==> src/rtl/rs255_251_enc.sv <==
// rs255_251_enc -- byte-serial systematic Reed-Solomon RS(255,251) encoder,
// GF(2^8) with field polynomial 0x11D, generator roots alpha^0..alpha^3.
//
// Data symbols are forwarded unchanged. After the last data symbol, four
// parity symbols are appended (highest-order remainder coefficient first).
//
// Ports:
//   clk, rst_n            clock (rising edge), asynchronous active-low reset
//   in_valid/in_ready     input handshake
//   in_data/in_sop/in_eop input symbol and codeword framing
//   out_valid/out_ready   output handshake
//   out_data              data or parity symbol
//   out_sop/out_eop       first symbol / last parity symbol of a codeword
//   out_par               out_data carries a parity symbol
//   sop_err               one-cycle pulse: symbol without sop in IDLE, or sop mid-codeword
//   len_err               one-cycle pulse: codeword force-closed at K data symbols
module rs255_251_enc #(
    parameter int K    = 251,
    parameter int NPAR = 4
) (
    input  logic       clk,
    input  logic       rst_n,
    input  logic       in_valid,
    output logic       in_ready,
    input  logic [7:0] in_data,
    input  logic       in_sop,
    input  logic       in_eop,
    output logic       out_valid,
    input  logic       out_ready,
    output logic [7:0] out_data,
    output logic       out_sop,
    output logic       out_eop,
    output logic       out_par,
    output logic       sop_err,
    output logic       len_err
);

    typedef enum logic [1:0] {
        S_IDLE = 2'd0,
        S_DATA = 2'd1,
        S_PAR  = 2'd2
    } state_t;

    localparam logic [7:0] K_CNT    = 8'(K);
    localparam logic [1:0] LAST_PAR = 2'(NPAR - 1);

    // g(x) = x^4 + G3 x^3 + G2 x^2 + G1 x + G0
    localparam logic [7:0] G3 = 8'h0F;
    localparam logic [7:0] G2 = 8'h36;
    localparam logic [7:0] G1 = 8'h78;
    localparam logic [7:0] G0 = 8'h40;

    // GF(2^8) multiply modulo 0x11D (shift-and-add).
    function automatic logic [7:0] gf256mul(input logic [7:0] a, input logic [7:0] b);
        logic [7:0] p;
        logic [7:0] x;
        p = 8'h00;
        x = a;
        for (int i = 0; i < 8; i++) begin
            if (b[i]) begin
                p = p ^ x;
            end else begin
                p = p;
            end
            x = x[7] ? ({x[6:0], 1'b0} ^ 8'h1D) : {x[6:0], 1'b0};
        end
        return p;
    endfunction

    state_t     state_r, state_s;
    logic [7:0] r3_r, r2_r, r1_r, r0_r;
    logic [7:0] r3_s, r2_s, r1_s, r0_s;
    logic [7:0] cnt_r, cnt_s;
    logic [1:0] pcnt_r, pcnt_s;
    logic       out_valid_r, out_valid_s;
    logic [7:0] out_data_r, out_data_s;
    logic       out_sop_r, out_sop_s;
    logic       out_eop_r, out_eop_s;
    logic       out_par_r, out_par_s;
    logic       sop_err_r, sop_err_s;
    logic       len_err_r, len_err_s;

    logic       load_s;
    logic       accept_s;
    logic [7:0] cnt_inc_s;
    logic [7:0] fb_s;
    logic [7:0] b2_s, b1_s, b0_s;
    logic [7:0] u3_s, u2_s, u1_s, u0_s;

    // Output register may load when empty or being drained this cycle.
    assign load_s    = !out_valid_r || out_ready;
    assign in_ready  = (state_r != S_PAR) && load_s;
    assign accept_s  = in_valid && in_ready;
    assign cnt_inc_s = cnt_r + 8'd1;

    // An sop symbol restarts the division from an all-zero remainder, which
    // also discards the state of an abandoned codeword.
    assign fb_s = in_data ^ (in_sop ? 8'h00 : r3_r);
    assign b2_s = in_sop ? 8'h00 : r2_r;
    assign b1_s = in_sop ? 8'h00 : r1_r;
    assign b0_s = in_sop ? 8'h00 : r0_r;
    assign u3_s = b2_s ^ gf256mul(fb_s, G3);
    assign u2_s = b1_s ^ gf256mul(fb_s, G2);
    assign u1_s = b0_s ^ gf256mul(fb_s, G1);
    assign u0_s = gf256mul(fb_s, G0);

    // Next-state, LFSR, counters and output-register load.
    always_comb begin
        state_s     = state_r;
        r3_s        = r3_r;
        r2_s        = r2_r;
        r1_s        = r1_r;
        r0_s        = r0_r;
        cnt_s       = cnt_r;
        pcnt_s      = pcnt_r;
        out_valid_s = load_s ? 1'b0 : out_valid_r;
        out_data_s  = out_data_r;
        out_sop_s   = load_s ? 1'b0 : out_sop_r;
        out_eop_s   = load_s ? 1'b0 : out_eop_r;
        out_par_s   = load_s ? 1'b0 : out_par_r;
        sop_err_s   = 1'b0;
        len_err_s   = 1'b0;

        case (state_r)
            S_IDLE: begin
                if (accept_s && in_sop) begin
                    out_valid_s = 1'b1;
                    out_data_s  = in_data;
                    out_sop_s   = 1'b1;
                    r3_s        = u3_s;
                    r2_s        = u2_s;
                    r1_s        = u1_s;
                    r0_s        = u0_s;
                    cnt_s       = 8'd1;
                    state_s     = in_eop ? S_PAR : S_DATA;
                end else if (accept_s) begin
                    // Symbol outside a codeword: dropped.
                    sop_err_s = 1'b1;
                end else begin
                    state_s = S_IDLE;
                end
            end
            S_DATA: begin
                if (accept_s) begin
                    out_valid_s = 1'b1;
                    out_data_s  = in_data;
                    out_sop_s   = in_sop;
                    r3_s        = u3_s;
                    r2_s        = u2_s;
                    r1_s        = u1_s;
                    r0_s        = u0_s;
                    if (in_sop) begin
                        sop_err_s = 1'b1;
                        cnt_s     = 8'd1;
                    end else begin
                        cnt_s = cnt_inc_s;
                    end
                    if (in_eop) begin
                        state_s = S_PAR;
                    end else if (!in_sop && (cnt_inc_s == K_CNT)) begin
                        state_s   = S_PAR;
                        len_err_s = 1'b1;
                    end else begin
                        state_s = S_DATA;
                    end
                end else begin
                    state_s = S_DATA;
                end
            end
            S_PAR: begin
                if (load_s) begin
                    out_valid_s = 1'b1;
                    out_data_s  = r3_r;
                    out_par_s   = 1'b1;
                    r3_s        = r2_r;
                    r2_s        = r1_r;
                    r1_s        = r0_r;
                    r0_s        = 8'h00;
                    if (pcnt_r == LAST_PAR) begin
                        out_eop_s = 1'b1;
                        pcnt_s    = 2'd0;
                        state_s   = S_IDLE;
                    end else begin
                        pcnt_s = pcnt_r + 2'd1;
                    end
                end else begin
                    state_s = S_PAR;
                end
            end
            default: begin
                state_s = S_IDLE;
            end
        endcase
    end

    // State, LFSR, counters and registered outputs.
    always_ff @(posedge clk or negedge rst_n) begin
        if (!rst_n) begin
            state_r     <= S_IDLE;
            r3_r        <= 8'h00;
            r2_r        <= 8'h00;
            r1_r        <= 8'h00;
            r0_r        <= 8'h00;
            cnt_r       <= 8'd0;
            pcnt_r      <= 2'd0;
            out_valid_r <= 1'b0;
            out_data_r  <= 8'h00;
            out_sop_r   <= 1'b0;
            out_eop_r   <= 1'b0;
            out_par_r   <= 1'b0;
            sop_err_r   <= 1'b0;
            len_err_r   <= 1'b0;
        end else begin
            state_r     <= state_s;
            r3_r        <= r3_s;
            r2_r        <= r2_s;
            r1_r        <= r1_s;
            r0_r        <= r0_s;
            cnt_r       <= cnt_s;
            pcnt_r      <= pcnt_s;
            out_valid_r <= out_valid_s;
            out_data_r  <= out_data_s;
            out_sop_r   <= out_sop_s;
            out_eop_r   <= out_eop_s;
            out_par_r   <= out_par_s;
            sop_err_r   <= sop_err_s;
            len_err_r   <= len_err_s;
        end
    end

    assign out_valid = out_valid_r;
    assign out_data  = out_data_r;
    assign out_sop   = out_sop_r;
    assign out_eop   = out_eop_r;
    assign out_par   = out_par_r;
    assign sop_err   = sop_err_r;
    assign len_err   = len_err_r;

endmodule
==> config.mk <==
export PLATFORM = ihp-sg13g2
export DESIGN_NAME = rs255_251_enc
export DESIGN_NICKNAME = d
export VERILOG_FILES = /design/src/rtl/rs255_251_enc.sv
export SDC_FILE = /design/constraint.sdc
export NUM_CORES = 1
export LEC_CHECK = 0
export BUFFER_PORTS_ARGS = -buffer_cell sg13g2_buf_2
export CORE_MARGIN = 17
export CORE_UTILIZATION = 60
export DETAILED_ROUTE_END_ITERATION = 8
export PLACE_DENSITY = 0.91
export SYNTH_ARGS = -nofsm -noshare
export SYNTH_HDL_FRONTEND = slang
export SYNTH_SLANG_ARGS = --single-unit
==> constraint.sdc <==
create_clock -name clk -period 3.76 [get_ports clk]
set_input_delay 0.188 -clock clk [delete_from_list [all_inputs] [get_ports clk]]
set_output_delay 0.188 -clock clk [all_outputs]
set_load 0.02 [all_outputs]
==> flow_metrics.env, run 1 <==
export IMPL_drc=0
export IMPL_ant_nets=0
export IMPL_max_cap_violations=0
export IMPL_startpoint_type="register"
export IMPL_crit_end="r1_r[6]"
export IMPL_antenna_cells=0
export IMPL_slew_headroom=0.7990
export IMPL_postCtsSetupRepairBufs=0
export IMPL_setup_tns_ns=0
export IMPL_hold_class="in2async"
export IMPL_vias=3351
export IMPL_wirelength_um=13000
export IMPL_critical_path_class="reg2reg"
export IMPL_yosysUniqueCellTypes=31
export IMPL_setup_violations_final=0
export IMPL_numCtsBuffers=17
export IMPL_grt_usage=0.09398
export IMPL_start_util=0.6373
export IMPL_syn2layout_area_growth_pct=7.662
export IMPL_wl_metal4_um=758
export IMPL_final_core_util=0.6861
export IMPL_synth_ff_type="dfrbpq_1"
export IMPL_critPathRequiredTime_ns=3.97
export IMPL_wl_metal2_um=6652
export IMPL_ys_seq_elements=58
export IMPL_die_h_um=141.7
export IMPL_portBuffers=28
export IMPL_io_pins=29
export IMPL_cts_resized=0
export IMPL_rsz0062_at_grt="no"
export IMPL_clock_sinks=58
export IMPL_nets=510
export IMPL_drv_fanout=1
export IMPL_ctsHoldBuffers=0
export IMPL_final_min_clock_period_ns=2.070
export IMPL_post_dp_hpwl_um=9912
export IMPL_outcome="complete, but fails checks"
export IMPL_critPathLaunch="r3_r[7]"
export IMPL_hold_viol=0
export IMPL_place_congestion=0.4847
export IMPL_rrSetupSlack_ns=1.69
export IMPL_grt_pass1_vias=3335
export IMPL_synth_warnings=1
export IMPL_grt_ovfl_total=0
export IMPL_grt_max_degree=17
export IMPL_drive_above_1_share=0.09600
export IMPL_vias_per_cell=6.702
export IMPL_cts_max_level=4
export IMPL_drt_initial_drc_count=426
export IMPL_cp_arrival_ns=2.28
export IMPL_violations="fanout limit"
export IMPL_clk_latency_ns=0.33
export IMPL_post_route_period_util=0.5505
export IMPL_die_x_um=141.7
export IMPL_syn_inst=448
export IMPL_n_fill_cell=506
export IMPL_r2r_start="r3_r[7]"
export IMPL_ff2ff_path_depth=9
export IMPL_fp_dieArea_sq_um=20080
export IMPL_dr_pass1_iters=4
export IMPL_wl_per_cell_um=26.00
export IMPL_max_freq_mhz=483.1
export IMPL_fp_row_count=27
export IMPL_worstSetupEndpointType="register"
export IMPL_crit_path_max_fanout=7
export IMPL_wl_metal3_um=5542
export IMPL_fin_cells=500
export IMPL_avgSynthCellArea_sq_um=15.54
export IMPL_nWellTaps=0
export IMPL_cts_tree="done"
export IMPL_core_sq_um=10920
export IMPL_tightest_slew_ns=0.5040
export IMPL_fin_worst_skew_ns=0.005704
export IMPL_grt_antenna_before_repair=0
export IMPL_clk_path_buf_depth=2
export IMPL_path_clk_slew_ns=0.03
export IMPL_yosysSeqAreaShare=0.4081
export IMPL_worstReg2RegEnd="r1_r[6]"
export IMPL_placed_cells=477
export IMPL_syn_area_sq_um=6962
export IMPL_cts_root_buf="buf_4"
export IMPL_synth_nets=462
export IMPL_report_final_slew_viol_count=0
export IMPL_grt_first_pass_wirelength_um=21330
layout make-up:
class | instances | area (sq um) | share of cell area
inverter | 15 | 81.65 | 0.01089
timing repair buffer | 66 | 529.8 | 0.07069
sequential | 58 | 2841 | 0.3791
clock inverter | 6 | 32.66 | 0.004357
multi-input combinational | 338 | 3618 | 0.4827
clock buffer | 17 | 391.9 | 0.05229
registers in the layout, summed over array words and instances (netlist names), 2 cells and up:
signal and flops:
r1_r 8, r2_r 8, out_data 8, r3_r 8, state_r 2, r0_r 8
cnt_r 8, pcnt_r 2
worst min path at each step:
stage	startpoint	to
finish	rst_n	out_data[3]
global route	rst_n	out_data[3]
CTS	rst_n	out_data[3]
detailed placement	r0_r[5]	r0_r[5]
global placement	pcnt_r[1]	pcnt_r[1]
floorplan	pcnt_r[1]	pcnt_r[1]
cells in the final DEF, fill, tap and decap left out, types with 16 or more instances in the layout:
cell type,instances
buf_1,38
dfrbpq_1,58
buf_8,16
nand2_1,54
nor2_1,21
xor2_1,28
o21ai_1,47
inv_1,21
a21oi_1,38
xnor2_1,64
buf_2,28
per-layer routing:
metal | part of all wire | vias to the layer above | global-route usage
Metal4 | 0.058 | 4 | 0.003692
Metal2 | 0.51 | 1571 | 0.2423
Metal5 | 0.0036 | - | 0
Metal1 | - | 1636 | -
Metal3 | 0.43 | 140 | 0.1418
cell families (layout without fill, tap and decap cells):
logic type      Yosys count  in the layout  synth area share
simple gates            137            137            0.1655
compound gates          100            100            0.1389
flops                    58             58            0.4081
xor+xnor                 92             92            0.1918
buf+inv                  52            104           0.07219
mux                       9              9           0.02346
critical path, cell delays in order (launching register included):
cell	delay [ns]
dfrbpq_1	0.28
xnor2_1	0.14
nor2_1	0.15
xor2_1	0.24
xnor2_1	0.42
xnor2_1	0.19
xnor2_1	0.17
mux2_1	0.20
a21oi_1	0.08
mux2_1	0.10
Yosys cell counts, types with 2 or more instances:
| library cell | instances | share of area |
|---|---|---|
| nor2b_1 | 10 | 0.013 |
| buf_8 | 5 | 0.017 |
| xnor2_1 | 64 | 0.13 |
| or2_1 | 4 | 0.0052 |
| nand4_1 | 7 | 0.011 |
| nor2_1 | 21 | 0.022 |
| and4_1 | 2 | 0.0042 |
| inv_1 | 15 | 0.012 |
| nand3_1 | 9 | 0.012 |
| and2_1 | 8 | 0.010 |
| nor3_1 | 14 | 0.018 |
| buf_4 | 4 | 0.0083 |
| a21o_1 | 4 | 0.0073 |
| mux2_1 | 9 | 0.023 |
| xor2_1 | 28 | 0.058 |
| dfrbpq_1 | 58 | 0.41 |
| a22oi_1 | 4 | 0.0062 |
| buf_1 | 25 | 0.026 |
| o21ai_1 | 47 | 0.061 |
| buf_2 | 2 | 0.0026 |
| nand2_1 | 54 | 0.056 |
| a21oi_1 | 38 | 0.050 |
| nand2b_1 | 2 | 0.0026 |
| a221oi_1 | 7 | 0.015 |
through the flow:
stage / setup slack, ns / cell area, sq um / hold slack (ns)
after floorplan: 2.059 / 6962 / 0.2603
after global placement: 1.790 / 7071 / 0.2722
after detailed placement: 1.705 / 7071 / 0.2767
after CTS: 1.740 / 7495 / 0.03683
after global routing: 1.579 / 7495 / 0.02099
final: 1.690 / 7495 / 0.05477
Power of run 1 is left out: the tool's default activity adds up to more than one toggle a clock period on the data nets, which glitch-free logic cannot reach.
==> run 2, diff against run 1 <==
- ABC_AREA: default -> 1
- CORE_UTILIZATION: 60 -> 55
- PLACE_DENSITY: 0.91 -> 0.89
- clock period: 3.76 -> 1.9 ns (I/O delays scaled with it)
==> flow_metrics.env, run 2 <==
export IMPL_synth_ff_type="dfrbpq_1"
export IMPL_mostFrequentLayoutCells="nand2_1, dfrbpq_1, xnor2_1"
export IMPL_leakage_nw=297.4
export IMPL_avgSynthCellArea_sq_um=14.01
export IMPL_synthTopCellsByArea="dfrbpq_1, xnor2_1, nand2_1, a21oi_1, o21ai_1"
export IMPL_ys_seq_elements=58
export IMPL_critPathMaxStageDelay_ns=0.22
export IMPL_layout_commonest_cell="nand2_1"
export IMPL_fin_worst_skew_ns=0.004877
export IMPL_fp_dieArea_sq_um=20400
export IMPL_die_h_um=142.8
export IMPL_violations="fanout limit"
export IMPL_synth_top_area_cell="dfrbpq_1"
export IMPL_vias=3389
export IMPL_wl_per_cell_um=21.83
export IMPL_clk_path_buf_depth=2
export IMPL_path_clk_slew_ns=0.03
export IMPL_grt_antenna_before_repair=0
export IMPL_dr_pass1_iters=4
export IMPL_power_w=0.006623
export IMPL_core_sq_um=11480
export IMPL_clk_latency_ns=0.33
export IMPL_path_delay_family="simple AND/OR/NAND/NOR gates"
export IMPL_post_dp_hpwl_um=9265
export IMPL_rsz0062_at_grt="no"
export IMPL_yosysUniqueCellTypes=24
export IMPL_fp_row_count=28
export IMPL_synth_xor_area_share=0.1315
export IMPL_start_util=0.5673
export IMPL_numCtsBuffers=17
export IMPL_synth_nets=479
export IMPL_io_pins=29
export IMPL_ys_top_cells_by_count="nand2_1, dfrbpq_1, xnor2_1"
export IMPL_nWellTaps=0
export IMPL_worstSetupEndpointType="register"
export IMPL_place_congestion=0.4989
export IMPL_nets=560
export IMPL_grt_pass1_vias=3378
export IMPL_critPathRequiredTime_ns=2.12
export IMPL_report_final_slew_viol_count=0
export IMPL_hold_class="in2async"
export IMPL_n_fill_cell=585
export IMPL_die_x_um=142.8
export IMPL_power_density_nw_per_um2=889.1
export IMPL_max_cap_violations=0
export IMPL_r2r_start="r3_r[7]"
export IMPL_grt_max_degree=17
export IMPL_path_buf_inv=0
export IMPL_drt_initial_drc_count=220
export IMPL_drc=0
export IMPL_syn2layout_area_growth_pct=14.37
export IMPL_tightest_slew_ns=0.2719
export IMPL_path_common_cell="nand2_1"
export IMPL_critical_path_class="reg2reg"
export IMPL_final_min_clock_period_ns=1.710
export IMPL_syn_inst=465
export IMPL_vias_per_cell=6.162
export IMPL_outcome="complete, but fails checks"
export IMPL_drv_fanout=1
export IMPL_post_route_period_util=0.8998
export IMPL_postCtsSetupRepairBufs=0
export IMPL_grt_ovfl_total=0
export IMPL_cts_root_buf="buf_4"
export IMPL_synth_compound_area_frac=0.1315
export IMPL_antenna_cells=0
export IMPL_cp_slowest_cell="dfrbpq_1"
export IMPL_slew_headroom=0.8916
export IMPL_rrSetupSlack_ns=0.19
export IMPL_cts_max_level=4
export IMPL_synthMuxAreaShare=0
export IMPL_critPathLaunch="r3_r[7]"
export IMPL_cp_arrival_ns=1.92
export IMPL_wirelength_um=12010
export IMPL_synth_top_area_share=0.4362
export IMPL_grt_usage=0.08681
export IMPL_clock_sinks=58
export IMPL_syn_area_sq_um=6514
export IMPL_worst_ir_drop_vdd_uv=15060
export IMPL_synth_comb_area_leader="simple AND/OR/NAND/NOR gates"
export IMPL_hold_viol=0
export IMPL_drive_above_1_share=0.1073
export IMPL_startpoint_type="register"
export IMPL_yosysSeqAreaShare=0.4362
export IMPL_setup_tns_ns=0
export IMPL_ant_nets=0
export IMPL_synth_warnings=1
export IMPL_synth_most_common_cell="nand2_1"
export IMPL_portBuffers=28
export IMPL_crit_path_max_fanout=6
export IMPL_crit_chain="nand2_1, nand2_1, nand2_2, nand2_1, nand2_1, nand2_1, nand2_1, nand2_1, nand2_2, nand2_1, nand2_1, a21oi_1, nand2_1, nand2_1, nand3_1, nand2_1"
export IMPL_grt_first_pass_wirelength_um=19990
export IMPL_setup_violations_final=0
export IMPL_max_freq_mhz=584.9
export IMPL_cts_tree="done"
export IMPL_synth_simple_area_share=0.2446
## run 2: cell count changes after synthesis, sizes merged, moves of 8 or more
cell | previous run | this run
xor2 | 28 | 5
nor3 | 14 | 6
and2 | 8 | 0
nand3 | 9 | 24
nor2 | 22 | 45
mux2 | 9 | 0
a21oi | 38 | 49
buf | 37 | 17
inv | 15 | 37
xnor2 | 64 | 54
nand2 | 55 | 106
## run 2: logic make-up after synthesis
family | after synthesis
flip-flops | 58
AND/OR/NAND/NOR | 201
buffers and inverters | 54
AO/OA/AOI/OAI | 93
XOR/XNOR | 59
## run 2: cell type report
| cell class | count | area, sq um | share of cell area |
|---|---|---|---|
| sequential | 58 | 2841 | 0.3814 |
| clock inverter | 6 | 32.66 | 0.004384 |
| clock buffer | 17 | 391.9 | 0.05261 |
| timing repair buffer | 79 | 660.4 | 0.08865 |
| inverter | 37 | 214.1 | 0.02874 |
| multi-input combinational | 353 | 3309 | 0.4442 |
## run 2: path summary, 6_finish.rpt
kind	end	depth (start not counted)
max	r1_r[4]	16
min	out_data[2]	1
max reg2reg	r1_r[4]	16
min reg2reg	out_data[0]	2
max in group asynchronous	cnt_r[7]	3
min in group clk	out_data[3]	3
## run 2: timing repair
item                                    4_1_cts  5_1_grt
endpoints found under the hold margin         4        0
endpoints found under the setup margin        0        2
hold buffers                                  3        0
gates resized for setup                       0        2
## run 2: power breakdown
group          internal, W  switching [W]
Combinational      0.00115        0.00183
Clock             0.000642       0.000359
Sequential         0.00245       0.000192
## run 2: metal layers
layer	part of all wire	wire, um	track usage
Metal4	0.069	833	0.001824
Metal3	0.39	4732	0.1245
Metal5	0.0012	15	0
Metal2	0.54	6425	0.2338
## run 2: stage by stage
step                cells  utilization  area, sq um  hold WS (ns)  worst slack (ns)
floorplan             465            -         6514        0.1557            0.3044
global placement      524       0.6071         6971        0.2494            0.1889
detailed placement    524       0.6071         6971        0.2496            0.1250
CTS                   550       0.6484         7444       0.01121            0.1189
global route          550       0.6489         7450      0.003068           0.01486
finish                550       0.6489         7450       0.02203            0.1904
(Power assumes the default switching activity.)
